This design was run with modified .lib files in place of the original ASAP7 PDK's. Gate delays, capacitances and power were changed (see the excerpt below), so these are not the results of the original ASAP7. The PDK's .lef, .gds and wire RC files are unchanged.

===== src/rtl/shop_pkg.sv =====
// Shared encodings and defaults for the shop command path and item database.
package shop_pkg;

    localparam int unsigned DEF_NAME_BITS  = 24;
    localparam int unsigned DEF_STOCK_BITS = 8;

    // Admin username the command FSM compares against when setting is_admin.
    localparam logic [DEF_NAME_BITS-1:0] ADMIN_NAME = "Adm";

    typedef enum logic [1:0] {
        OP_ADD   = 2'd0,
        OP_DEL   = 2'd1,
        OP_BUY   = 2'd2,
        OP_QUERY = 2'd3
    } op_e;

    typedef enum logic [2:0] {
        RSP_OK        = 3'd0,
        RSP_NOT_FOUND = 3'd1,
        RSP_NO_STOCK  = 3'd2,
        RSP_TBL_FULL  = 3'd3,
        RSP_NO_PERM   = 3'd4
    } rsp_e;

    typedef enum logic [1:0] {
        ST_IDLE   = 2'd0,
        ST_SCAN   = 2'd1,
        ST_UPDATE = 2'd2,
        ST_RESP   = 2'd3
    } db_state_e;

endpackage


===== src/rtl/item_table_store.sv =====
// Item table register array: one combinational read port, one synchronous write port.
module item_table_store #(
    parameter int unsigned NAME_BITS  = 24,
    parameter int unsigned STOCK_BITS = 8,
    parameter int unsigned DEPTH      = 8,
    parameter int unsigned IDX_BITS   = 3
) (
    input  logic                  i_clk,
    input  logic                  i_reset_n,
    input  logic [IDX_BITS-1:0]   i_rd_idx,
    output logic                  o_rd_valid_c,
    output logic [NAME_BITS-1:0]  o_rd_name_c,
    output logic [STOCK_BITS-1:0] o_rd_stock_c,
    input  logic                  i_wr_en,
    input  logic [IDX_BITS-1:0]   i_wr_idx,
    input  logic                  i_wr_valid,
    input  logic [NAME_BITS-1:0]  i_wr_name,
    input  logic [STOCK_BITS-1:0] i_wr_stock
);

    logic [DEPTH-1:0]      valid_q;
    logic [NAME_BITS-1:0]  name_q  [DEPTH];
    logic [STOCK_BITS-1:0] stock_q [DEPTH];

    always_ff @(posedge i_clk) begin
        if (!i_reset_n) begin
            valid_q <= '0;
            for (int i = 0; i < int'(DEPTH); i++) begin
                name_q[i]  <= '0;
                stock_q[i] <= '0;
            end
        end else if (i_wr_en) begin
            valid_q[i_wr_idx] <= i_wr_valid;
            name_q[i_wr_idx]  <= i_wr_name;
            stock_q[i_wr_idx] <= i_wr_stock;
        end
    end

    assign o_rd_valid_c = valid_q[i_rd_idx];
    assign o_rd_name_c  = name_q[i_rd_idx];
    assign o_rd_stock_c = stock_q[i_rd_idx];

endmodule


===== src/rtl/item_db_ctrl.sv =====
// Item database sequencer: accepts one request, scans the table linearly, applies
// the update in a single cycle and holds the response until it is consumed.
module item_db_ctrl
    import shop_pkg::*;
#(
    parameter int unsigned NAME_BITS  = DEF_NAME_BITS,
    parameter int unsigned STOCK_BITS = DEF_STOCK_BITS,
    parameter int unsigned DEPTH      = 8,
    parameter int unsigned IDX_BITS   = 3
) (
    input  logic                  i_clk,
    input  logic                  i_reset_n,
    input  logic                  i_req_valid,
    output logic                  o_req_ready,
    input  logic [1:0]            i_req_op,
    input  logic [NAME_BITS-1:0]  i_req_name,
    input  logic [STOCK_BITS-1:0] i_req_qty,
    input  logic                  i_req_is_admin,
    output logic                  o_rsp_valid,
    input  logic                  i_rsp_ready,
    output logic [2:0]            o_rsp_code,
    output logic [STOCK_BITS-1:0] o_rsp_stock,
    output logic                  o_busy
);

    localparam logic [IDX_BITS-1:0] LAST_IDX = IDX_BITS'(DEPTH - 1);

    db_state_e             state;
    op_e                   lat_op;
    logic [NAME_BITS-1:0]  lat_name;
    logic [STOCK_BITS-1:0] lat_qty;
    logic [IDX_BITS-1:0]   scan_idx;
    logic                  found;
    logic [IDX_BITS-1:0]   hit_idx;
    logic [STOCK_BITS-1:0] hit_stock;
    logic                  free_found;
    logic [IDX_BITS-1:0]   free_idx;

    logic                  rd_valid_c;
    logic [NAME_BITS-1:0]  rd_name_c;
    logic [STOCK_BITS-1:0] rd_stock_c;
    logic                  match_c;

    logic                  wr_en_c;
    logic [IDX_BITS-1:0]   wr_idx_c;
    logic                  wr_valid_c;
    logic [NAME_BITS-1:0]  wr_name_c;
    logic [STOCK_BITS-1:0] wr_stock_c;
    rsp_e                  upd_code_c;
    logic [STOCK_BITS-1:0] upd_stock_c;
    logic [STOCK_BITS:0]   sat_sum_c;

    item_table_store #(
        .NAME_BITS (NAME_BITS),
        .STOCK_BITS(STOCK_BITS),
        .DEPTH     (DEPTH),
        .IDX_BITS  (IDX_BITS)
    ) u_store (
        .i_clk       (i_clk),
        .i_reset_n   (i_reset_n),
        .i_rd_idx    (scan_idx),
        .o_rd_valid_c(rd_valid_c),
        .o_rd_name_c (rd_name_c),
        .o_rd_stock_c(rd_stock_c),
        .i_wr_en     (wr_en_c),
        .i_wr_idx    (wr_idx_c),
        .i_wr_valid  (wr_valid_c),
        .i_wr_name   (wr_name_c),
        .i_wr_stock  (wr_stock_c)
    );

    assign match_c = rd_valid_c && (rd_name_c == lat_name);

    // Result and table write for the UPDATE cycle, from the scan outcome.
    always_comb begin
        wr_en_c     = 1'b0;
        wr_idx_c    = hit_idx;
        wr_valid_c  = 1'b1;
        wr_name_c   = lat_name;
        wr_stock_c  = hit_stock;
        upd_code_c  = RSP_NOT_FOUND;
        upd_stock_c = '0;
        sat_sum_c   = {1'b0, hit_stock} + {1'b0, lat_qty};
        case (lat_op)
            OP_ADD: begin
                if (found) begin
                    upd_code_c  = RSP_OK;
                    upd_stock_c = sat_sum_c[STOCK_BITS] ? '1 : sat_sum_c[STOCK_BITS-1:0];
                    wr_en_c     = 1'b1;
                    wr_stock_c  = upd_stock_c;
                end else if (free_found) begin
                    upd_code_c  = RSP_OK;
                    upd_stock_c = lat_qty;
                    wr_en_c     = 1'b1;
                    wr_idx_c    = free_idx;
                    wr_stock_c  = lat_qty;
                end else begin
                    upd_code_c  = RSP_TBL_FULL;
                end
            end
            OP_DEL: begin
                if (found) begin
                    upd_code_c = RSP_OK;
                    wr_en_c    = 1'b1;
                    wr_valid_c = 1'b0;
                    wr_name_c  = '0;
                    wr_stock_c = '0;
                end
            end
            OP_BUY: begin
                if (found) begin
                    if (hit_stock >= lat_qty) begin
                        upd_code_c  = RSP_OK;
                        upd_stock_c = hit_stock - lat_qty;
                        wr_en_c     = 1'b1;
                        wr_stock_c  = upd_stock_c;
                    end else begin
                        upd_code_c  = RSP_NO_STOCK;
                        upd_stock_c = hit_stock;
                    end
                end
            end
            default: begin
                if (found) begin
                    upd_code_c  = RSP_OK;
                    upd_stock_c = hit_stock;
                end
            end
        endcase
        if (state != ST_UPDATE) begin
            wr_en_c = 1'b0;
        end
    end

    always_ff @(posedge i_clk) begin
        if (!i_reset_n) begin
            state       <= ST_IDLE;
            lat_op      <= OP_ADD;
            lat_name    <= '0;
            lat_qty     <= '0;
            scan_idx    <= '0;
            found       <= 1'b0;
            hit_idx     <= '0;
            hit_stock   <= '0;
            free_found  <= 1'b0;
            free_idx    <= '0;
            o_req_ready <= 1'b0;
            o_rsp_valid <= 1'b0;
            o_rsp_code  <= '0;
            o_rsp_stock <= '0;
            o_busy      <= 1'b0;
        end else begin
            case (state)
                ST_IDLE: begin
                    if (i_req_valid && o_req_ready) begin
                        lat_op      <= op_e'(i_req_op);
                        lat_name    <= i_req_name;
                        lat_qty     <= i_req_qty;
                        scan_idx    <= '0;
                        found       <= 1'b0;
                        hit_idx     <= '0;
                        hit_stock   <= '0;
                        free_found  <= 1'b0;
                        free_idx    <= '0;
                        o_req_ready <= 1'b0;
                        o_busy      <= 1'b1;
                        // Table mutation is admin-only; refuse without scanning.
                        if ((op_e'(i_req_op) == OP_ADD || op_e'(i_req_op) == OP_DEL)
                            && !i_req_is_admin) begin
                            state       <= ST_RESP;
                            o_rsp_valid <= 1'b1;
                            o_rsp_code  <= RSP_NO_PERM;
                            o_rsp_stock <= '0;
                        end else begin
                            state <= ST_SCAN;
                        end
                    end else begin
                        o_req_ready <= 1'b1;
                        o_busy      <= 1'b0;
                    end
                end
                ST_SCAN: begin
                    if (!rd_valid_c && !free_found) begin
                        free_found <= 1'b1;
                        free_idx   <= scan_idx;
                    end
                    if (match_c) begin
                        found     <= 1'b1;
                        hit_idx   <= scan_idx;
                        hit_stock <= rd_stock_c;
                        state     <= ST_UPDATE;
                    end else if (scan_idx == LAST_IDX) begin
                        state <= ST_UPDATE;
                    end else begin
                        scan_idx <= scan_idx + IDX_BITS'(1);
                    end
                end
                ST_UPDATE: begin
                    state       <= ST_RESP;
                    o_rsp_valid <= 1'b1;
                    o_rsp_code  <= upd_code_c;
                    o_rsp_stock <= upd_stock_c;
                end
                ST_RESP: begin
                    if (i_rsp_ready) begin
                        state       <= ST_IDLE;
                        o_rsp_valid <= 1'b0;
                        o_req_ready <= 1'b1;
                        o_busy      <= 1'b0;
                    end
                end
                default: state <= ST_IDLE;
            endcase
        end
    end

endmodule


===== config.mk =====
export PLATFORM = asap7
export DESIGN_NAME = item_db_ctrl
export DESIGN_NICKNAME = d
export VERILOG_FILES = /design/src/rtl/shop_pkg.sv /design/src/rtl/item_table_store.sv /design/src/rtl/item_db_ctrl.sv
export SDC_FILE = /design/constraint.sdc
export NUM_CORES = 1
export LEC_CHECK = 0
export ABC_AREA = 1
export BC_NLDM_LIB_FILES = /design/modified/asap7sc7p5t_AO_RVT_FF_nldm_211120.lib /design/modified/asap7sc7p5t_INVBUF_RVT_FF_nldm_220122.lib /design/modified/asap7sc7p5t_OA_RVT_FF_nldm_211120.lib /design/modified/asap7sc7p5t_SIMPLE_RVT_FF_nldm_211120.lib /design/modified/asap7sc7p5t_SEQ_RVT_FF_nldm_220123.lib
export BUFFER_PORTS_ARGS = -buffer_cell BUFx2_ASAP7_75t_R
export CAP_MARGIN = 40
export CELL_PAD_IN_SITES_DETAIL_PLACEMENT = 2
export CELL_PAD_IN_SITES_GLOBAL_PLACEMENT = 2
export CORE_MARGIN = 2.5
export CORE_UTILIZATION = 45
export CORNER = BC
export DETAILED_ROUTE_END_ITERATION = 8
export PLACE_DENSITY = 0.86
export SYNTH_ARGS = -nofsm -noshare
export SYNTH_HDL_FRONTEND = slang
export SYNTH_SLANG_ARGS = --single-unit

===== constraint.sdc =====
# times in ps, capacitances in fF
create_clock -name i_clk -period 950 [get_ports i_clk]
set_input_delay 47.5 -clock i_clk [delete_from_list [all_inputs] [get_ports i_clk]]
set_output_delay 47.5 -clock i_clk [all_outputs]
set_load 1 [all_outputs]

===== asap7_excerpts/config.mk =====
# Excerpt of asap7/config.mk
# A value set with ?= is a default, which the design's own settings replace.
export DONT_USE_CELLS          = *x1p*_ASAP7* *xp*_ASAP7*
export DONT_USE_CELLS          += SDF* ICG*
export PLACE_DENSITY ?= 0.60
export MIN_ROUTING_LAYER       ?= M2
export MIN_CLK_ROUTING_LAYER   ?= M4
export MAX_ROUTING_LAYER       ?= M7

===== asap7_excerpts/tech.lef =====
# Excerpt of asap7/lef/asap7_tech_1x_201209.lef
LAYER M1
  TYPE ROUTING ;
  DIRECTION VERTICAL ;
  PITCH 0.036 ;
  WIDTH 0.018 ;
END M1
LAYER M2
  TYPE ROUTING ;
  DIRECTION HORIZONTAL ;
  WIDTH 0.018 ;
  PITCH 0.045 0.036 ;
END M2
LAYER M3
  TYPE ROUTING ;
  DIRECTION VERTICAL ;
  PITCH 0.036 ;
  WIDTH 0.018 ;
END M3
LAYER M4
  TYPE ROUTING ;
  DIRECTION HORIZONTAL ;
  PITCH 0.048 ;
  WIDTH 0.024 ;
END M4
LAYER M5
  TYPE ROUTING ;
  DIRECTION VERTICAL ;
  PITCH 0.048 ;
  WIDTH 0.024 ;
END M5
LAYER M6
  TYPE ROUTING ;
  DIRECTION HORIZONTAL ;
  PITCH 0.064 ;
  WIDTH 0.032 ;
END M6
LAYER M7
  TYPE ROUTING ;
  DIRECTION VERTICAL ;
  PITCH 0.064 ;
  WIDTH 0.032 ;
  TYPE ROUTING ;
  DIRECTION VERTICAL ;
END M7
# Excerpt of asap7/lef/asap7sc7p5t_28_R_1x_220121a.lef
SITE asap7sc7p5t
  CLASS CORE ;
  SIZE 0.054 BY 0.270 ;
END asap7sc7p5t

===== asap7_excerpts/setRC.tcl =====
# Excerpt of asap7/setRC.tcl
# Resistance in kohm and capacitance in fF, per um of wire. Final timing uses extracted values instead.
set_layer_rc -layer M2 -resistance 4.62311E-02 -capacitance 1.84542E-01
set_layer_rc -layer M3 -resistance 3.63251E-02 -capacitance 1.53955E-01
set_layer_rc -layer M4 -resistance 2.03083E-02 -capacitance 1.89434E-01
set_layer_rc -layer M5 -resistance 1.93005E-02 -capacitance 1.71593E-01
set_layer_rc -layer M6 -resistance 1.18619E-02 -capacitance 1.76146E-01
set_layer_rc -layer M7 -resistance 1.25311E-02 -capacitance 1.47030E-01
set_wire_rc -signal -resistance 3.23151E-02 -capacitance 1.73323E-01
set_wire_rc -clock -resistance 5.13971E-02 -capacitance 1.44549E-01

===== asap7_excerpts/modified/cells.lib =====
/* Modified .lib (not the original ASAP7 values) */
/* An excerpt, not the whole library; the values are the modified ones that the flow read. It holds,
   for a selection of cell families, the type with the most instances after synthesis (run 1). It
   also covers part of the worst setup path after layout (run 1). Some of that path's arcs have
   their delay table, with only the index points near the path's slews and loads. Further tables are
   examples, with their first few index points only. Units and nominal conditions, the same in each
   file, are given once. Other cells, attributes and tables are omitted. */
/* /design/modified/asap7sc7p5t_AO_RVT_FF_nldm_211120.lib (modified) */
library (asap7sc7p5t_AO_RVT_FF_nldm_211120) {
  delay_model : table_lookup;
  capacitive_load_unit (1,ff);
  leakage_power_unit : "1pW";
  time_unit : "1ps";
  voltage_unit : "1V";
  nom_voltage : 0.77;
  lu_table_template (delay_template_7x7_x1) {
    variable_1 : input_net_transition;
    variable_2 : total_output_net_capacitance;
  }
  cell (AO21x1_ASAP7_75t_R) {
    area : 0.08748;
    leakage_power () {
      value : 114.001;
    }
    pin (Y) {
      direction : output;
      function : "(A1 * A2) + (B)";
    }
    pin (A1) {
      direction : input;
      capacitance : 0.558007;
      rise_capacitance : 0.558007;
      fall_capacitance : 0.550437;
    }
    pin (A2) {
      direction : input;
      capacitance : 0.570756;
      rise_capacitance : 0.570756;
      fall_capacitance : 0.570601;
    }
    pin (B) {
      direction : input;
      capacitance : 0.571017;
      rise_capacitance : 0.564136;
      fall_capacitance : 0.571017;
    }
  }
  cell (AOI21x1_ASAP7_75t_R) {
    area : 0.11664;
    pin (Y) {
      direction : output;
      function : "(!A1 * !B) + (!A2 * !B)";
      timing () {
        related_pin : "A2";
        timing_sense : negative_unate;
        timing_type : combinational;
        cell_rise (delay_template_7x7_x1) {
          index_1 ("10, 20, 40");
          index_2 ("0.72, 1.44, 2.88");
          values ( \
            "12.8999, 15.6743, 21.1104", \
            "15.5592, 18.7647, 24.6415", \
            "19.3847, 23.268, 30.1063" \
          );
        }
      }
    }
    pin (A1) {
      direction : input;
      capacitance : 1.11581;
      rise_capacitance : 1.10095;
      fall_capacitance : 1.11581;
    }
    pin (A2) {
      direction : input;
      capacitance : 0.980793;
      rise_capacitance : 0.979956;
      fall_capacitance : 0.980793;
    }
    pin (B) {
      direction : input;
      capacitance : 1.11746;
      rise_capacitance : 1.11746;
      fall_capacitance : 1.11522;
    }
  }
}
/* /design/modified/asap7sc7p5t_INVBUF_RVT_FF_nldm_220122.lib (modified) */
library (asap7sc7p5t_INVBUF_RVT_FF_nldm_211120) {
  lu_table_template (delay_template_7x7_x1) {
    variable_1 : input_net_transition;
    variable_2 : total_output_net_capacitance;
  }
  cell (BUFx2_ASAP7_75t_R) {
    area : 0.0729;
    leakage_power () {
      value : 78.2807;
    }
    pin (Y) {
      direction : output;
      function : "A";
    }
    pin (A) {
      direction : input;
      capacitance : 0.605894;
      rise_capacitance : 0.605894;
      fall_capacitance : 0.605541;
    }
  }
  cell (BUFx3_ASAP7_75t_R) {
    area : 0.08748;
    pin (Y) {
      direction : output;
      function : "A";
      timing () {
        related_pin : "A";
        timing_sense : positive_unate;
        timing_type : combinational;
        cell_fall (delay_template_7x7_x1) {
          index_1 ("160, 320");
          index_2 ("23.04, 46.08");
          values ( \
            "72.0044, 94.6272", \
            "90.1898, 112.849" \
          );
        }
      }
    }
    pin (A) {
      direction : input;
      capacitance : 0.728189;
      rise_capacitance : 0.728034;
      fall_capacitance : 0.728189;
    }
  }
  cell (INVx1_ASAP7_75t_R) {
    area : 0.04374;
    leakage_power () {
      value : 34.5732;
    }
    pin (Y) {
      direction : output;
      function : "!A";
    }
    pin (A) {
      direction : input;
      capacitance : 0.574321;
      rise_capacitance : 0.57429;
      fall_capacitance : 0.574321;
    }
  }
  cell (INVx2_ASAP7_75t_R) {
    area : 0.05832;
    pin (Y) {
      direction : output;
      function : "!A";
      timing () {
        related_pin : "A";
        timing_sense : negative_unate;
        timing_type : combinational;
        cell_rise (delay_template_7x7_x1) {
          index_1 ("40, 80");
          index_2 ("5.76, 11.52, 23.04");
          values ( \
            "21.7949, 31.2537, 47.0758", \
            "29.2861, 42.0832, 61.2272" \
          );
        }
      }
    }
    pin (A) {
      direction : input;
      capacitance : 1.10918;
      rise_capacitance : 1.10837;
      fall_capacitance : 1.10918;
    }
  }
}
/* /design/modified/asap7sc7p5t_OA_RVT_FF_nldm_211120.lib (modified) */
library (asap7sc7p5t_OA_RVT_FF_nldm_211120) {
  lu_table_template (delay_template_7x7_x1) {
    variable_1 : input_net_transition;
    variable_2 : total_output_net_capacitance;
  }
  power_lut_template (power_template_7x7_x1) {
    variable_1 : input_transition_time;
    variable_2 : total_output_net_capacitance;
  }
  cell (OAI21x1_ASAP7_75t_R) {
    area : 0.11664;
    leakage_power () {
      value : 110.805;
    }
    pin (Y) {
      direction : output;
      function : "(!A1 * !A2) + (!B)";
      timing () {
        related_pin : "A1";
        timing_sense : negative_unate;
        timing_type : combinational;
        cell_rise (delay_template_7x7_x1) {
          index_1 ("5, 10");
          index_2 ("0.72, 1.44, 2.88");
          values ( \
            "11.2074, 14.0239, 19.4731", \
            "13.4204, 16.1926, 21.6585" \
          );
        }
      }
      internal_power () {
        related_pin : "B";
        when : "(!A1 * A2)";
        rise_power (power_template_7x7_x1) {
          index_1 ("5, 10");
          index_2 ("0.72, 1.44, 2.88");
          values ( \
            "0.367631, 0.37474, 0.384627", \
            "0.359115, 0.363404, 0.372468" \
          );
        }
      }
    }
    pin (A1) {
      direction : input;
      capacitance : 1.16486;
      rise_capacitance : 1.16486;
      fall_capacitance : 1.15142;
    }
    pin (A2) {
      direction : input;
      capacitance : 1.01418;
      rise_capacitance : 1.01295;
      fall_capacitance : 1.01418;
    }
    pin (B) {
      direction : input;
      capacitance : 1.29616;
      rise_capacitance : 1.29557;
      fall_capacitance : 1.29616;
    }
  }
}
/* /design/modified/asap7sc7p5t_SIMPLE_RVT_FF_nldm_211120.lib (modified) */
library (asap7sc7p5t_SIMPLE_RVT_FF_nldm_250407) {
  lu_table_template (delay_template_7x7) {
    variable_1 : input_net_transition;
    variable_2 : total_output_net_capacitance;
  }
  power_lut_template (power_template_7x7) {
    variable_1 : input_transition_time;
    variable_2 : total_output_net_capacitance;
  }
  cell (AND2x2_ASAP7_75t_R) {
    area : 0.08748;
    cell_leakage_power : 61.231;
    leakage_power () {
      value : 61.231;
    }
    pin (Y) {
      direction : output;
      function : "(A * B)";
      timing () {
        related_pin : "A";
        timing_sense : positive_unate;
        timing_type : combinational;
        cell_rise (delay_template_7x7) {
          index_1 ("5, 10");
          index_2 ("1.44, 2.88");
          values ( \
            "15.8326, 18.5436", \
            "16.8894, 19.5978" \
          );
        }
      }
    }
    pin (A) {
      direction : input;
      capacitance : 0.667322;
      rise_capacitance : 0.667322;
      fall_capacitance : 0.653998;
    }
    pin (B) {
      direction : input;
      capacitance : 0.680873;
      rise_capacitance : 0.679844;
      fall_capacitance : 0.680873;
    }
  }
  cell (MAJx2_ASAP7_75t_R) {
    area : 0.13122;
    cell_leakage_power : 125.764;
    leakage_power () {
      value : 125.764;
    }
    pin (Y) {
      direction : output;
      function : "(A * B) + (A * C) + (B * C)";
      timing () {
        related_pin : "A";
        timing_sense : positive_unate;
        timing_type : combinational;
        cell_rise (delay_template_7x7) {
          index_1 ("5, 10");
          index_2 ("1.44, 2.88, 5.76");
          values ( \
            "17.2482, 19.9167, 24.4818", \
            "18.7472, 21.4116, 25.9656" \
          );
        }
      }
    }
    pin (A) {
      direction : input;
      capacitance : 0.633685;
      rise_capacitance : 0.633685;
      fall_capacitance : 0.633392;
    }
    pin (B) {
      direction : input;
      capacitance : 1.20067;
      rise_capacitance : 1.19006;
      fall_capacitance : 1.20067;
    }
    pin (C) {
      direction : input;
      capacitance : 1.03398;
      rise_capacitance : 1.03153;
      fall_capacitance : 1.03398;
    }
  }
  cell (NAND2x1_ASAP7_75t_R) {
    area : 0.08748;
    cell_leakage_power : 104.423;
    leakage_power () {
      value : 104.423;
    }
    pin (Y) {
      direction : output;
      function : "(!A) + (!B)";
      timing () {
        related_pin : "B";
        timing_sense : negative_unate;
        timing_type : combinational;
        cell_rise (delay_template_7x7) {
          index_1 ("10, 20");
          index_2 ("0.72, 1.44, 2.88");
          values ( \
            "8.74033, 11.1064, 15.557", \
            "11.2517, 14.3808, 19.3366" \
          );
        }
      }
      internal_power () {
        related_pin : "B";
        rise_power (power_template_7x7) {
          index_1 ("5, 10, 20");
          index_2 ("0.72, 1.44, 2.88");
          values ( \
            "0.274532, 0.300152, 0.323594", \
            "0.250389, 0.272617, 0.298472", \
            "0.241854, 0.255152, 0.272991" \
          );
        }
      }
    }
    pin (A) {
      direction : input;
      capacitance : 0.949502;
      rise_capacitance : 0.949502;
      fall_capacitance : 0.919873;
    }
    pin (B) {
      direction : input;
      capacitance : 0.950884;
      rise_capacitance : 0.949467;
      fall_capacitance : 0.950884;
    }
  }
  cell (NOR2x1_ASAP7_75t_R) {
    area : 0.08748;
    cell_leakage_power : 58.2586;
    leakage_power () {
      value : 58.2586;
    }
    pin (Y) {
      direction : output;
      function : "(!A * !B)";
      timing () {
        related_pin : "A";
        timing_sense : negative_unate;
        timing_type : combinational;
        cell_fall (delay_template_7x7) {
          index_1 ("10, 20");
          index_2 ("1.44, 2.88");
          values ( \
            "15.5177, 20.7483", \
            "19.7097, 25.4947" \
          );
        }
      }
    }
    pin (A) {
      direction : input;
      capacitance : 1.25286;
      rise_capacitance : 1.21066;
      fall_capacitance : 1.25286;
    }
    pin (B) {
      direction : input;
      capacitance : 1.26982;
      rise_capacitance : 1.26982;
      fall_capacitance : 1.26756;
    }
  }
  cell (OR4x1_ASAP7_75t_R) {
    area : 0.10206;
    cell_leakage_power : 53.2663;
    leakage_power () {
      value : 53.2663;
    }
    pin (Y) {
      direction : output;
      function : "(A) + (B) + (C) + (D)";
      timing () {
        related_pin : "A";
        timing_sense : positive_unate;
        timing_type : combinational;
        cell_rise (delay_template_7x7) {
          index_1 ("5, 10, 20");
          index_2 ("0.72, 1.44, 2.88");
          values ( \
            "11.8815, 14.3348, 18.9356", \
            "13.5792, 16.0354, 20.6496", \
            "15.9194, 18.4245, 23.0781" \
          );
        }
      }
    }
    pin (A) {
      direction : input;
      capacitance : 0.696346;
      rise_capacitance : 0.696346;
      fall_capacitance : 0.694703;
    }
    pin (B) {
      direction : input;
      capacitance : 0.650464;
      rise_capacitance : 0.638273;
      fall_capacitance : 0.650464;
    }
    pin (C) {
      direction : input;
      capacitance : 0.649074;
      rise_capacitance : 0.635646;
      fall_capacitance : 0.649074;
    }
    pin (D) {
      direction : input;
      capacitance : 0.66827;
      rise_capacitance : 0.65367;
      fall_capacitance : 0.66827;
    }
  }
  cell (XOR2x2_ASAP7_75t_R) {
    area : 0.16038;
    cell_leakage_power : 157.72;
    leakage_power () {
      value : 157.72;
    }
    pin (Y) {
      direction : output;
      function : "(A * !B) + (!A * B)";
      timing () {
        related_pin : "A";
        timing_sense : non_unate;
        timing_type : combinational;
        cell_rise (delay_template_7x7) {
          index_1 ("5, 10, 20");
          index_2 ("1.44, 2.88, 5.76");
          values ( \
            "33.5634, 37.3197, 43.7141", \
            "35.6954, 39.4577, 45.8508", \
            "39.4032, 43.1687, 49.5658" \
          );
        }
      }
    }
    pin (A) {
      direction : input;
      capacitance : 1.01574;
      rise_capacitance : 0.937093;
      fall_capacitance : 1.01574;
    }
    pin (B) {
      direction : input;
      capacitance : 1.10337;
      rise_capacitance : 1.10337;
      fall_capacitance : 1.0967;
    }
  }
}
/* /design/modified/asap7sc7p5t_SEQ_RVT_FF_nldm_220123.lib (modified) */
library (asap7sc7p5t_SEQ_RVT_FF_nldm_220123) {
  lu_table_template (delay_template_7x7) {
    variable_1 : input_net_transition;
    variable_2 : total_output_net_capacitance;
  }
  power_lut_template (passive_power_template_7x1) {
    variable_1 : input_transition_time;
  }
  cell (DFFHQNx1_ASAP7_75t_R) {
    area : 0.2916;
    leakage_power () {
      value : 149.191;
    }
    pin (QN) {
      direction : output;
      function : "IQN";
    }
    pin (CLK) {
      direction : input;
      capacitance : 0.53245;
      rise_capacitance : 0.527798;
      fall_capacitance : 0.53245;
      internal_power () {
        when : "(!D * !QN)";
        fall_power (passive_power_template_7x1) {
          index_1 ("5, 10");
          values ( \
            "0.82483, 0.818172" \
          );
        }
      }
    }
    pin (D) {
      direction : input;
      capacitance : 0.633777;
      rise_capacitance : 0.633777;
      fall_capacitance : 0.631641;
    }
    ff (IQN,IQNN) {
      clocked_on : "CLK";
      next_state : "!D";
    }
  }
  cell (DFFHQNx3_ASAP7_75t_R) {
    area : 0.32076;
    pin (QN) {
      direction : output;
      function : "IQN";
      timing () {
        related_pin : "CLK";
        timing_sense : non_unate;
        timing_type : rising_edge;
        cell_rise (delay_template_7x7) {
          index_1 ("5, 10, 20");
          index_2 ("23.04, 46.08");
          values ( \
            "115.834, 150.987", \
            "118.265, 153.504", \
            "122.418, 157.55" \
          );
        }
      }
    }
    pin (CLK) {
      direction : input;
      capacitance : 0.532617;
      rise_capacitance : 0.528372;
      fall_capacitance : 0.532617;
    }
    pin (D) {
      direction : input;
      capacitance : 0.634074;
      rise_capacitance : 0.634074;
      fall_capacitance : 0.631906;
    }
    ff (IQN,IQNN) {
      clocked_on : "CLK";
      next_state : "!D";
    }
  }
}

(results with the modified .lib)
# Yosys cells after proc, flatten, opt, wreduce, memory -nomap -nowiden
# Memories as Yosys holds them, arrays and structs flattened. A register that Yosys moved wholly into a read port is not among the register bits.
# Index checks and enable logic that the tools add are counted.
classes:
  n_eq_ne: 17
  n_reduce_logical: 26
  muxes: 88
  n_lt_le_gt_ge: 4
  addsub: 3
ops:
  columns: ["op", "count"]
  rows:
  - ["2-to-1 mux 8 bit", 15]
  - ["2-to-1 mux 24 bit", 3]
  - ["2-to-1 mux 3 bit", 16]
  - ["case mux 8 bit (3 select lines)", 2]
  - ["case mux 8 bit (2 select lines)", 2]
  - ["case mux 3 bit (2 select lines)", 5]
  - ["2-to-1 mux 1 bit", 26]
  - ["== test 24 bit", 1]
  - ["OR reduction 24 bit", 1]
  - ["2-to-1 mux 2 bit", 9]
  - ["inequality test 2 bit, second input constant", 8]
  - ["AND reduction 3 bit", 4]
  - ["adder 8 x 8 -> 9 bit", 1]
  - ["bitwise mux 8 bit", 1]
  - ["greater-or-equal comparator 8 bit", 1]
  - ["< comparator 3 x 4 -> 1 bit, second input constant", 2]
  - ["case mux 1 bit (2 select lines)", 4]
  - ["case mux 2 bit (4 select lines)", 1]
  - ["AND reduction 4 bit", 2]
  - ["OR reduction 8 bit", 1]
  - ["subtractor 8 bit", 1]
  - ["== test 2 x 1 -> 1 bit, second input constant", 3]
  - ["== test 2 bit, second input constant", 3]
  - ["zero test 2 bit", 3]
  - ["13 further kinds", 23]
totals:
  output_inout_bits: 14
  in_bits: 39
  wordCells: 156
  memories: 2
  mem_bits_rw: 256
  register_bits: 77
memory_table:
  columns: ["name", "words", "word_bits", "rd", "rd_clocked_by_memory_dff", "wr", "line", "source"]
  rows:
  - ["u_store.name_q", 8, 24, 1, 1, 8, "item_table_store.sv:22", "logic [NAME_BITS-1:0] name_q [DEPTH];"]
  - ["u_store.stock_q", 8, 8, 1, 1, 8, "item_table_store.sv:23", "logic [STOCK_BITS-1:0] stock_q [DEPTH];"]

# Longest topological paths before layout
# Gate-level depths: netlist (run 1).
logic_depth:
  depth_word: 10
  depth_mapped: 20
  depth_no_buf: 19

# Hierarchy
# A second synthesis (run 1) with hierarchy kept.
hier_totals:
  hier_cells: 2837
  area_unflattened_um2: 332.089
modules_own_cells:
  columns: ["module", "cells_each", "area_each_um2", "n_inst", "seq_area_each_um2"]
  rows:
  - ["item_table_store", 2124, 254.202, 1, 76.982]
  - ["item_db_ctrl", 713, 77.886, 1, 20.120]

# Least setup slack after synthesis (run 1)
# No wires, ideal clock.
synth_timing:
  kind: "register -> register"
  from: "register lat_qty[0]"
  to: "memory u_store.stock_q[4][6]"
  stages_incl_launch_ff: 20
  setup_time_ps: 20.6
  n_path_buf: 3
  t_required_ps: 929.4
  setup_slack_ps: 529.1
  period_less_slack_ps: 420.9
  t_arrival_ps: 400.3
  cell_sequence: "DFFHQNx1 -> INVx1 -> NAND2x1 -> INVx1 -> FAx1 -> MAJx2 -> NAND2x1 -> OAI21x1 -> INVx1 -> OR4x1 -> NAND2x2 -> NAND2x2 -> NAND2x2 -> NAND2x2 -> BUFx6f -> OA21x2 -> BUFx6f -> BUFx12f -> NAND2x2 -> OAI21x1"
synth_lines:
  columns: ["element", "line", "source"]
  rows:
  - ["start: declaration", "item_db_ctrl.sv:31", "logic [STOCK_BITS-1:0] lat_qty;"]
  - ["start signal: assignment", "item_db_ctrl.sv:158", "lat_qty <= i_req_qty;"]
  - ["end: declaration", "item_table_store.sv:23", null]

# The excerpt's cells in the synthesized netlist (run 1)
synth_cell_usage:
  columns: ["lib_cell", "count", "total_area_um2"]
  rows:
  - ["NAND2x1", 759, 66.397]
  - ["INVx1", 404, 17.671]
  - ["DFFHQNx1", 336, 97.978]
  - ["OAI21x1", 262, 30.560]
  - ["AO21x1", 104, 9.098]
  - ["BUFx2", 63, 4.593]
  - ["BUFx3", 51, 4.461]
  - ["AOI21x1", 35, 4.082]
  - ["NOR2x1", 15, 1.312]
  - ["OR4x1", 11, 1.123]
  - ["AND2x2", 11, 0.962]
  - ["XOR2x2", 9, 1.443]
  - ["MAJx2", 6, 0.787]
  - ["INVx2", 6, 0.350]
  - ["types not in the excerpt (16)", 327, 48.129]
  - ["total", 2399, 288.946]

# Cell delays on the worst setup path of the routed design (run 1)
# With extracted wires. A load is pins plus wire; the timer also models wire resistance, so a delay can differ from the table's value at that load.
layout_launch:
  kind: "register -> register"
  launch_clock_arrival_ps: 92.1
layout_arcs:
  columns: ["lib_cell", "pins", "edges", "input_wire_delay_ps", "input_transition_ps", "fanout", "output_load_fF", "cell_delay_ps", "out_arrival_ps"]
  rows:
  - ["DFFHQNx3", "CLK -> QN", "rise -> rise", 0.0, 18.7, 28, 43.67, 147.9, 240.1]
  - ["INVx2", "A -> Y", "rise -> fall", 1.8, 172.2, 30, 46.20, 102.7, 344.6]
  - ["BUFx3", "A -> Y", "fall -> fall", 17.3, 166.6, 17, 24.20, 72.0, 433.9]
  - ["NAND3x1", "B -> Y", "fall -> rise", 5.3, 63.1, 1, 1.02, 26.8, 466.0]
  - ["NAND2x1", "A -> Y", "rise -> fall", 0.1, 26.7, 1, 1.13, 10.4, 476.4]
  - ["NAND2x1", "B -> Y", "fall -> rise", 0.1, 16.4, 2, 2.61, 16.9, 493.4]
  - ["NAND2x1", "B -> Y", "rise -> fall", 0.4, 46.8, 1, 1.30, 13.4, 507.2]
  - ["NAND2x1", "B -> Y", "fall -> rise", 0.1, 18.2, 1, 1.04, 12.1, 519.5]
  - ["NAND2x1", "B -> Y", "rise -> fall", 0.1, 17.0, 1, 1.08, 9.2, 528.8]
  - ["NAND2x1", "B -> Y", "fall -> rise", 0.1, 11.8, 1, 1.42, 11.6, 540.5]
  - ["NOR2x1", "B -> Y", "rise -> fall", 0.1, 17.1, 1, 1.15, 14.7, 555.3]
  - ["NAND2x1", "B -> Y", "fall -> rise", 0.1, 18.0, 1, 1.72, 14.6, 570.0]
  - ["NOR2x1", "A -> Y", "rise -> fall", 0.3, 17.6, 2, 2.57, 22.9, 593.1]
  - ["NAND3x1", "A -> Y", "fall -> rise", 0.6, 28.6, 4, 5.80, 31.9, 625.6]
  - ["NAND2x2", "B -> Y", "rise -> fall", 1.7, 57.6, 11, 11.93, 31.7, 659.1]
  - ["INVx2", "A -> Y", "fall -> rise", 1.6, 46.7, 11, 12.24, 33.6, 694.3]
  - ["NAND2x1", "B -> Y", "rise -> fall", 0.9, 47.3, 1, 1.34, 13.7, 708.9]
  - ["AOI21x1", "A2 -> Y", "fall -> rise", 0.2, 18.6, 1, 1.10, 16.8, 725.9]
layout_path_end:
  t_arrival_ps: 726.0
  t_required_ps: 1021.7
  setup_slack_ps: 295.7

(results with the modified .lib)
==> flow_summary.yaml, run 1 <==
run_status:
  status: "completed"
clock_network:
  cts_root_buffer: "BUFx8"
  clk_latency_ps: 97
  post_cts_resized: 0
  htree_num_levels: 1
  numCtsBuffers: 19
  cts.reportedPaths.clkPinSlew_ps: 19
  max-clock-path-buffers: 3
  cts_tree: "built"
  cts.sinks: 336
final_layout:
  n_antenna_cell: 0
  instances_no_fill: 2678
  fin_util_pct: 47.7
  final_cell_area_sq_um: 303
  drive_gt1_share_pct: 13.2
  fillers: 4141
  final_nets: 2474
  area_delta_synth_final_pct: 4.79
power:
  p_leak_nw: 235
  power_density_nw_per_um2: 4110
  vdd_drop_max_mv: 1.58
synthesis:
  synth_top_area_share_pct: 33.9
  syn_area_sq_um: 289
  yosysTopAreaCell: "DFFHQNx1"
  synth_nets: 2441
  synthFlopType: "DFFHQNx1"
  synth_common_cells: "759 x NAND2x1, 404 x INVx1, 336 x DFFHQNx1, 262 x OAI21x1, 181 x NAND3x1"
  ys_ff_latch: 336
  synth_most_common_cell: "NAND2x1"
  avgSynthCellArea_sq_um: 0.120
  synthCells: 2399
  synth_cell_types: 30
  synthArstFlopShare_pct: 0
  synth.area.top_cells: "DFFHQNx1 34%, NAND2x1 23%, OAI21x1 11%"
  yosysWarnings: 1
  ys_seq_area_share_pct: 33.9
worst_setup_path:
  cp_max_fo: 30
  cp_cell_sequence: "INVx2, BUFx3, NAND3x1, NAND2x1, NAND2x1, NAND2x1, NAND2x1, NAND2x1, NAND2x1, NOR2x1, NAND2x1, NOR2x1, NAND3x1, NAND2x2, INVx2, NAND2x1, AOI21x1"
  timing.rr.end: "hit_stock[5]"
  critPathLaunchType: "register"
  cp_common_cell: "NAND2x1"
  crit_arrival_ps: 726
  cp.required_ps: 1022
  cp-end-kind: "register"
  cp_num_buf_inv: 3
  worstSetupPathType: "reg -> reg"
  rr_worst_depth: 17
  cp_slowest_stage_delay_ps: 148
  r2r_setup_slack_ps: 296
  crit_path_top_delay_cell: "DFFHQNx3"
  critical-path-top-delay-family: "simple AND/OR/NAND/NOR gates"
timing:
  tightest_slew_ps: 250
  rsz0062_at_grt: "no"
  slew_headroom_pct: 21.8
  finalHoldViolCount: 0
  drv_slew: 0
  max_freq_ghz: 1.53
  tns_ps: 0
  final.period_utilization_pct: 68.9
  min_period_ps: 654
  setup_violations: 0
  fin_skew_ps: 11.5
place:
  dp_cells: 2572
  hpwl_mm: 4.64
  finalWeightedCongestion: 0.558
  place_area_sq_um: 290
  numPortBuffers: 52
detailed_routing:
  wl_mm: 7.70
  wl_per_cell_um: 2.87
  viasPerCell: 7.35
  drt_iter0_drc: 309
  drc: 0
  dr.pass1.iters: 4
  ant_nets: 0
  vias: 19700
die:
  start_util_pct: 45.5
  dieArea_sq_um: 920
  pin_count: 53
  die_h_um: 30.3
  rows: 93
  placeableCoreArea_sq_um: 635
  fp.dieW_um: 30.3
worst_hold_path:
  holdPathEnd: "lat_op[1]"
  hp-class: "in -> reg"
  hp-start: "i_req_op[1]"
  worstHoldPathCells: 4
grt:
  grt_util_all_layers_pct: 9.81
  overflow: 0
  grt_pass1_wl_mm: 11.5
  grt_pass1_vias: 19200
  grt_max_degree: 61
flow_run:
  drv_cap: 0
==> power by group <==
| part | internal [W] | switching [W] | total, W |
|---|---|---|---|
| combinational | 0.0000877 | 0.000171 | 0.000259 |
| sequential | 0.000623 | 0.0000240 | 0.000647 |
| clock | 0.000130 | 0.000208 | 0.000338 |
==> cell usage in the layout (no fill, tap or decap), types with 9 or more instances in the layout <==
cell        n
NAND2x1   759
INVx1     405
DFFHQNx1  333
OAI21x1   262
NAND3x1   181
BUFx2     123
AO21x1    104
NAND2x2    41
AOI21x1    35
OA211x2    34
BUFx16f    21
BUFx3      18
OA21x2     16
NOR2x1     15
AND2x2     11
OR4x1      11
AND3x1     10
INVx2       9
XOR2x2      9
==> layer usage <==
metal	wire length, um	up-vias	share of wire (%)	track usage, %
M1	-	7436	-	-
M2	3230	11400	42	23.4
M3	3930	739	51	21.4
M4	447	64	5.8	1.13
M5	90	0	1.2	0.952
M6	0	0	0	0
M7	0	-	0	0
==> repair_timing <==
item,in CTS,in global routing
hold buffers,71,0
endpoints found under the hold margin,38,0
setup buffers,0,0
==> cells by family (layout without fill, tap and decap cells) <==
logic type | after synthesis | count (layout) | share of synthesized area, %
flip-flops | 336 | 336 | 33.9
AO/OA/AOI/OAI | 456 | 456 | 17.3
XOR/XNOR | 12 | 12 | 0.666
AND/OR/NAND/NOR | 1037 | 1037 | 36.9
buffers and inverters | 549 | 595 | 10.8
adder cells (fa/ha/maj) | 9 | 9 | 0.484
==> stage by stage <==
stage	setup slack [ps]	power, W	hold slack, ps
2_1_floorplan	529	0.000883	55.0
3_3_place_gp	311	0.000915	62.4
3_5_place_dp	309	0.000918	63.9
4_1_cts	299	0.00124	1.47
5_1_grt	277	0.00127	5.24
6_report	296	0.00124	9.22
==> final cells by class <==
type	instances	area [sq um]	area share, %
clock buffers	19	5.66	1.87
clock inverters	15	1.66	0.549
inverters	412	18.2	6.00
multi-input cells	1514	160	52.8
flip-flops and latches	336	98.1	32.4
well taps	233	6.79	2.24
repair buffers	149	12.6	4.17
==> worst max path at each step <==
stage | startpoint | slack (ps) | cells past startpoint | end
after floorplan | lat_qty[0] | 529 | 19 | u_store.stock_q[4][6]
after global placement | register | 311 | 17 | hit_idx[2]
after detailed placement | register | 309 | 17 | hit_idx[2]
after CTS | register | 299 | 17 | hit_stock[5]
after global routing | register | 277 | 17 | hit_stock[5]
final | register | 296 | 17 | hit_stock[5]
==> flip-flops by register name (all words and copies together), names as in the netlist, 8 cells and up, named ones only <==
name and cells:
u_store.name_q 192, lat_name 24, lat_qty 8, u_store.valid_q 8, o_rsp_stock 8, hit_stock 8
u_store.stock_q 64
==> worst register-to-register path: cells and delay by family, from the launching register on <==
family                 cells  stage delay (ps)
buffers and inverters      3              229
flip-flops                 1              148
AO/OA/AOI/OAI              1               17
AND/OR/NAND/NOR           13              240
(Power assumes the default switching activity.)
==> run 2: changes to the inputs <==
--- a/config.mk
+++ b/config.mk
@@ -12,10 +12,10 @@
 export CELL_PAD_IN_SITES_DETAIL_PLACEMENT = 2
 export CELL_PAD_IN_SITES_GLOBAL_PLACEMENT = 2
 export CORE_MARGIN = 2.5
-export CORE_UTILIZATION = 45
+export CORE_UTILIZATION = 42
 export CORNER = BC
 export DETAILED_ROUTE_END_ITERATION = 8
-export PLACE_DENSITY = 0.86
+export PLACE_DENSITY = 0.81
 export SYNTH_ARGS = -nofsm -noshare
 export SYNTH_HDL_FRONTEND = slang
 export SYNTH_SLANG_ARGS = --single-unit
==> constraint.sdc (replaced) <==
# times in ps, capacitances in fF
create_clock -name i_clk -period 690 [get_ports i_clk]
set_input_delay 34.5 -clock i_clk [delete_from_list [all_inputs] [get_ports i_clk]]
set_output_delay 34.5 -clock i_clk [all_outputs]
set_load 1 [all_outputs]
(results with the modified .lib)
==> flow_summary.yaml, run 2 (synthesized netlist as in run 1, its figures left out) <==
worst_hold_path:
  hp-class: "in -> reg"
die:
  dieArea_sq_um: 975
  placeableCoreArea_sq_um: 679
  start_util_pct: 42.6
  rows: 96
  die_h_um: 31.2
  pin_count: 53
  fp.dieW_um: 31.2
power:
  p_total_w: 0.00172
  pwr-share-comb_pct: 21.4
  pwr-share-clk_pct: 27.0
  power_density_nw_per_um2: 5630
  power_frac_seq_pct: 51.6
  p_int_w: 0.00116
  swShare_pct: 32.4
  p_sw_w: 0.000556
  p_leak_nw: 236
  vdd_drop_max_mv: 3.31
detailed_routing:
  m3_length_mm: 3.91
  dr.pass1.iters: 4
  drc: 0
  wl_mm: 7.57
  wl_m2_mm: 3.19
  vias: 19500
  ant_nets: 0
  dr_wl_m4_um: 390
  drt_iter0_drc: 244
  wl_per_cell_um: 2.78
  viasPerCell: 7.14
final_layout:
  reg.largest.list: "u_store.name_q (192), u_store.stock_q (64), lat_name (24)"
  n_antenna_cell: 0
  drive_gt1_share_pct: 14.5
  instances_no_fill: 2725
  seq_area_sq_um: 98.1
  final_nets: 2513
  layout_common_cells: "759 x NAND2x1, 406 x INVx1, 333 x DFFHQNx1, 262 x OAI21x1, 181 x NAND3x1"
  largest_reg_flops: 192
  largest-register: "u_store.name_q"
  multi_input_area_sq_um: 160
  area_delta_synth_final_pct: 5.60
  fin_util_pct: 44.9
  final_common_cell: "NAND2x1"
  fillers: 4403
timing:
  tns_ps: 0
  tightest_slew_ps: 246
  setup_violations: 0
  final.period_utilization_pct: 82.2
  max_freq_ghz: 1.76
  fin_skew_ps: 11.7
  whs_ps: 11.0
  rsz0062_at_grt: "no"
  drv_slew: 0
  finalHoldViolCount: 0
  min_period_ps: 567
  slew_headroom_pct: 23.2
worst_setup_path:
  cp.required_ps: 757
  worstSetupPathType: "reg -> reg"
  cp-end-kind: "register"
  critPathLaunchType: "register"
  crit_arrival_ps: 634
  cp_max_fo: 35
grt:
  overflow: 0
  grt_util_all_layers_pct: 9.21
  grt_max_degree: 73
  grt_pass1_wl_mm: 11.4
  grt_pass1_vias: 19400
place:
  dp_cells: 2583
  finalWeightedCongestion: 0.558
  numPortBuffers: 52
  hpwl_mm: 4.72
clock_network:
  cts_tree: "built"
  cts.sinks: 336
  cts_root_buffer: "BUFx8"
  cts.reportedPaths.clkPinSlew_ps: 18
  htree_num_levels: 1
  clk_latency_ps: 95
  max-clock-path-buffers: 3
  post_cts_resized: 0
  numCtsBuffers: 19
flow_run:
  drv_cap: 0
run_status:
  status: "completed"
-- run 2: per-stage QoR --
step	instance area [sq um]	worst slack, ps
finish	305	123
global route	305	115
CTS	305	135
floorplan	289	269
detailed placement	290	150
global placement	290	161
-- run 2: repair_timing --
| item | 4_1_cts | 5_1_grt |
|---|---|---|
| setup buffers | 0 | 0 |
| hold buffers | 108 | 0 |
| hold endpoints to repair | 39 | 0 |
-- run 2: final timing paths --
| check | slack, ps | to | startpoint | cells past startpoint |
|---|---|---|---|---|
| worst max register to register | 123 | hit_stock[0] | register | 17 |
| worst min register to register | 64 | hit_idx[2] | hit_idx[2] | 2 |
| worst min-delay path | 11 | state[0] | i_req_valid | 7 |
| worst max-delay path | 123 | hit_stock[0] | register | 17 |
-- run 2: power by group through the flow --
stage | Clock, W | Combinational, W | Sequential [W]
2_1_floorplan | 0 | 0.000312 | 0.000904
3_3_place_gp | 0 | 0.000341 | 0.000917
3_5_place_dp | 0 | 0.000345 | 0.000917
4_1_cts | 0.000468 | 0.000362 | 0.000886
5_1_grt | 0.000488 | 0.000383 | 0.000885
6_report | 0.000463 | 0.000367 | 0.000886
-- run 2: area by class of cell --
cell class              count  area share [%]
clock buffers              19            1.85
inverters                 412            5.96
well taps                 241            2.30
repair buffers            188            4.91
flip-flops and latches    336            32.1
clock inverters            15           0.459
multi-input cells        1514            52.4
-- run 2: worst max-delay path: stages (launching register included) --
cell and delay [ps]:
DFFHQNx3 115, INVx2 51, BUFx6f 54, NAND3x1 33
NAND3x1 17, NAND2x1 19, NAND2x1 10, NAND2x1 11
INVx1 9, NAND2x1 16, NOR2x1 17, NAND2x1 16
NOR2x1 22, NAND3x1 32, NAND2x2 31, INVx2 34
NAND2x1 13, AOI21x1 15
-- run 2: layer usage --
metal,share of wire (%),up-vias,GRT usage (%)
M1,-,7514,-
M2,42,11300,21.7
M3,52,634,20.4
M4,5.1,69,1.05
M5,1.1,0,0.931
M6,0,0,0
M7,0,-,0
==> run 3: changes to the inputs <==
==> constraint.sdc (replaced) <==
# times in ps, capacitances in fF
create_clock -name i_clk -period 570 [get_ports i_clk]
set_input_delay 28.5 -clock i_clk [delete_from_list [all_inputs] [get_ports i_clk]]
set_output_delay 28.5 -clock i_clk [all_outputs]
set_load 1 [all_outputs]
(results with the modified .lib)
==> flow_summary.yaml, run 3 (synthesized netlist as in run 1, its figures left out) <==
die:
  rows: 96
  pin_count: 53
  start_util_pct: 42.6
  placeableCoreArea_sq_um: 679
  die_h_um: 31.2
  fp.dieW_um: 31.2
  dieArea_sq_um: 975
timing:
  setup_violations: 0
  fin_skew_ps: 12.8
  final.period_utilization_pct: 93.0
  finalHoldViolCount: 0
  min_period_ps: 530
  drv_slew: 0
  tightest_slew_ps: 180
  slew_headroom_pct: 43.8
  rsz0062_at_grt: "no"
  max_freq_ghz: 1.89
  tns_ps: 0
final_layout:
  n_antenna_cell: 0
  reg.largest.list: "u_store.name_q (192), u_store.stock_q (64), lat_name (24)"
  final_common_cell: "NAND2x1"
  final_cell_area_sq_um: 308
  largest-register: "u_store.name_q"
  largest_reg_flops: 192
  area_delta_synth_final_pct: 6.56
  layout_common_cells: "759 x NAND2x1, 403 x INVx1, 333 x DFFHQNx1, 262 x OAI21x1, 181 x NAND3x1"
  drive_gt1_share_pct: 15.5
  final_nets: 2539
worst_setup_path:
  crit_arrival_ps: 598
  cp-end-kind: "register"
  cp_slowest_stage_delay_ps: 87
  cp.required_ps: 638
  cp_cell_sequence: "INVx3, BUFx24, NAND2x1, NAND3x1, NAND3x1, NAND2x1, NAND2x1, NAND2x1, NAND2x1, NOR2x1, NAND2x1, NOR2x1, NAND3x1, NAND2x2, INVx2, NAND2x1, AOI21x1"
  cp_common_cell: "NAND2x1"
  crit_path_top_delay_cell: "DFFHQNx3"
  worstSetupPathType: "reg -> reg"
  critPathLaunchType: "register"
  cp_num_buf_inv: 3
  critical-path-top-delay-family: "simple AND/OR/NAND/NOR gates"
  cp_max_fo: 41
detailed_routing:
  wl_per_cell_um: 2.78
  drt_iter0_drc: 282
  drc: 0
  viasPerCell: 7.16
  ant_nets: 0
  wl_mm: 7.66
  dr.pass1.iters: 4
  vias: 19700
power:
  p_leak_nw: 239
  vdd_drop_max_mv: 4.08
  power_density_nw_per_um2: 6770
clock_network:
  cts_setup_buffers: 0
  cts.sinks: 336
  htree_num_levels: 1
  max-clock-path-buffers: 3
  post_cts_resized: 0
  cts_tree: "built"
  cts.reportedPaths.clkPinSlew_ps: 21
  holdBufCountCts: 111
  cts_root_buffer: "BUFx8"
  numCtsBuffers: 19
  clk_latency_ps: 96
place:
  hpwl_mm: 4.97
  finalWeightedCongestion: 0.557
  numPortBuffers: 52
  place_area_sq_um: 292
grt:
  grt_util_all_layers_pct: 9.24
  grt_pass1_wl_mm: 11.4
  grt_pass1_vias: 19700
  overflow: 0
  grt_max_degree: 82
worst_hold_path:
  hp-start: "i_req_name[6]"
  hp-class: "in -> reg"
flow_run:
  drv_cap: 0
run_status:
  status: "completed"
-- run 3: through the flow --
step / instances / hold WS (ps) / power [W] / worst slack [ps] / utilization, %
floorplan: 2399 / 36.0 / 0.00147 / 149 / -
global placement: 2606 / 54.4 / 0.00153 / 78.3 / 43.1
detailed placement: 2606 / 54.3 / 0.00153 / 71.6 / 43.1
CTS: 2750 / 0.982 / 0.00208 / 60.5 / 45.4
global route: 2750 / 5.76 / 0.00213 / 20.9 / 45.4
finish: 2750 / 10.6 / 0.00209 / 40.0 / 45.4
-- run 3: path summary, 6_finish.rpt --
kind | depth (start not counted) | slack (ps) | end
max | 17 | 40 | hit_stock[0]
min | 5 | 11 | lat_name[6]
max reg2reg | 17 | 40 | hit_stock[0]
min reg2reg | 2 | 62 | hit_idx[2]
-- run 3: power by group --
part,internal (W),switching (W)
registers,0.00104,0.0000302
logic,0.000156,0.000298
clock network,0.000216,0.000347
total,0.00141,0.000676
-- run 3: cell type report --
class	count	area (sq um)
clock inverters	14	1.72
inverters	412	18.2
multi-input cells	1514	160
repair buffers	214	17.5
well taps	241	7.03
clock buffers	19	5.66
fillers	4445	371
flip-flops and latches	336	98.1
-- run 3: worst reg2reg max path, stage by stage, from the launching register on --
cell      delay (ps)
DFFHQNx3          87
INVx3             35
BUFx24            68
NAND2x1           34
NAND3x1           12
NAND3x1           27
NAND2x1           13
NAND2x1           13
NAND2x1           11
NAND2x1           18
NOR2x1            22
NAND2x1           18
NOR2x1            20
NAND3x1           29
NAND2x2           32
INVx2             38
NAND2x1           13
AOI21x1           15
-- run 3: routing by layer --
layer	vias to the layer above	global-route usage, %	wire length [um]	share of wire [%]
M3	614	20.6	3960	52
M6	0	0	0	0
M7	-	0	0	0
M4	66	1.47	426	5.6
M2	11500	21.3	3170	41
M5	0	0.862	94	1.2
M1	7565	-	-	-
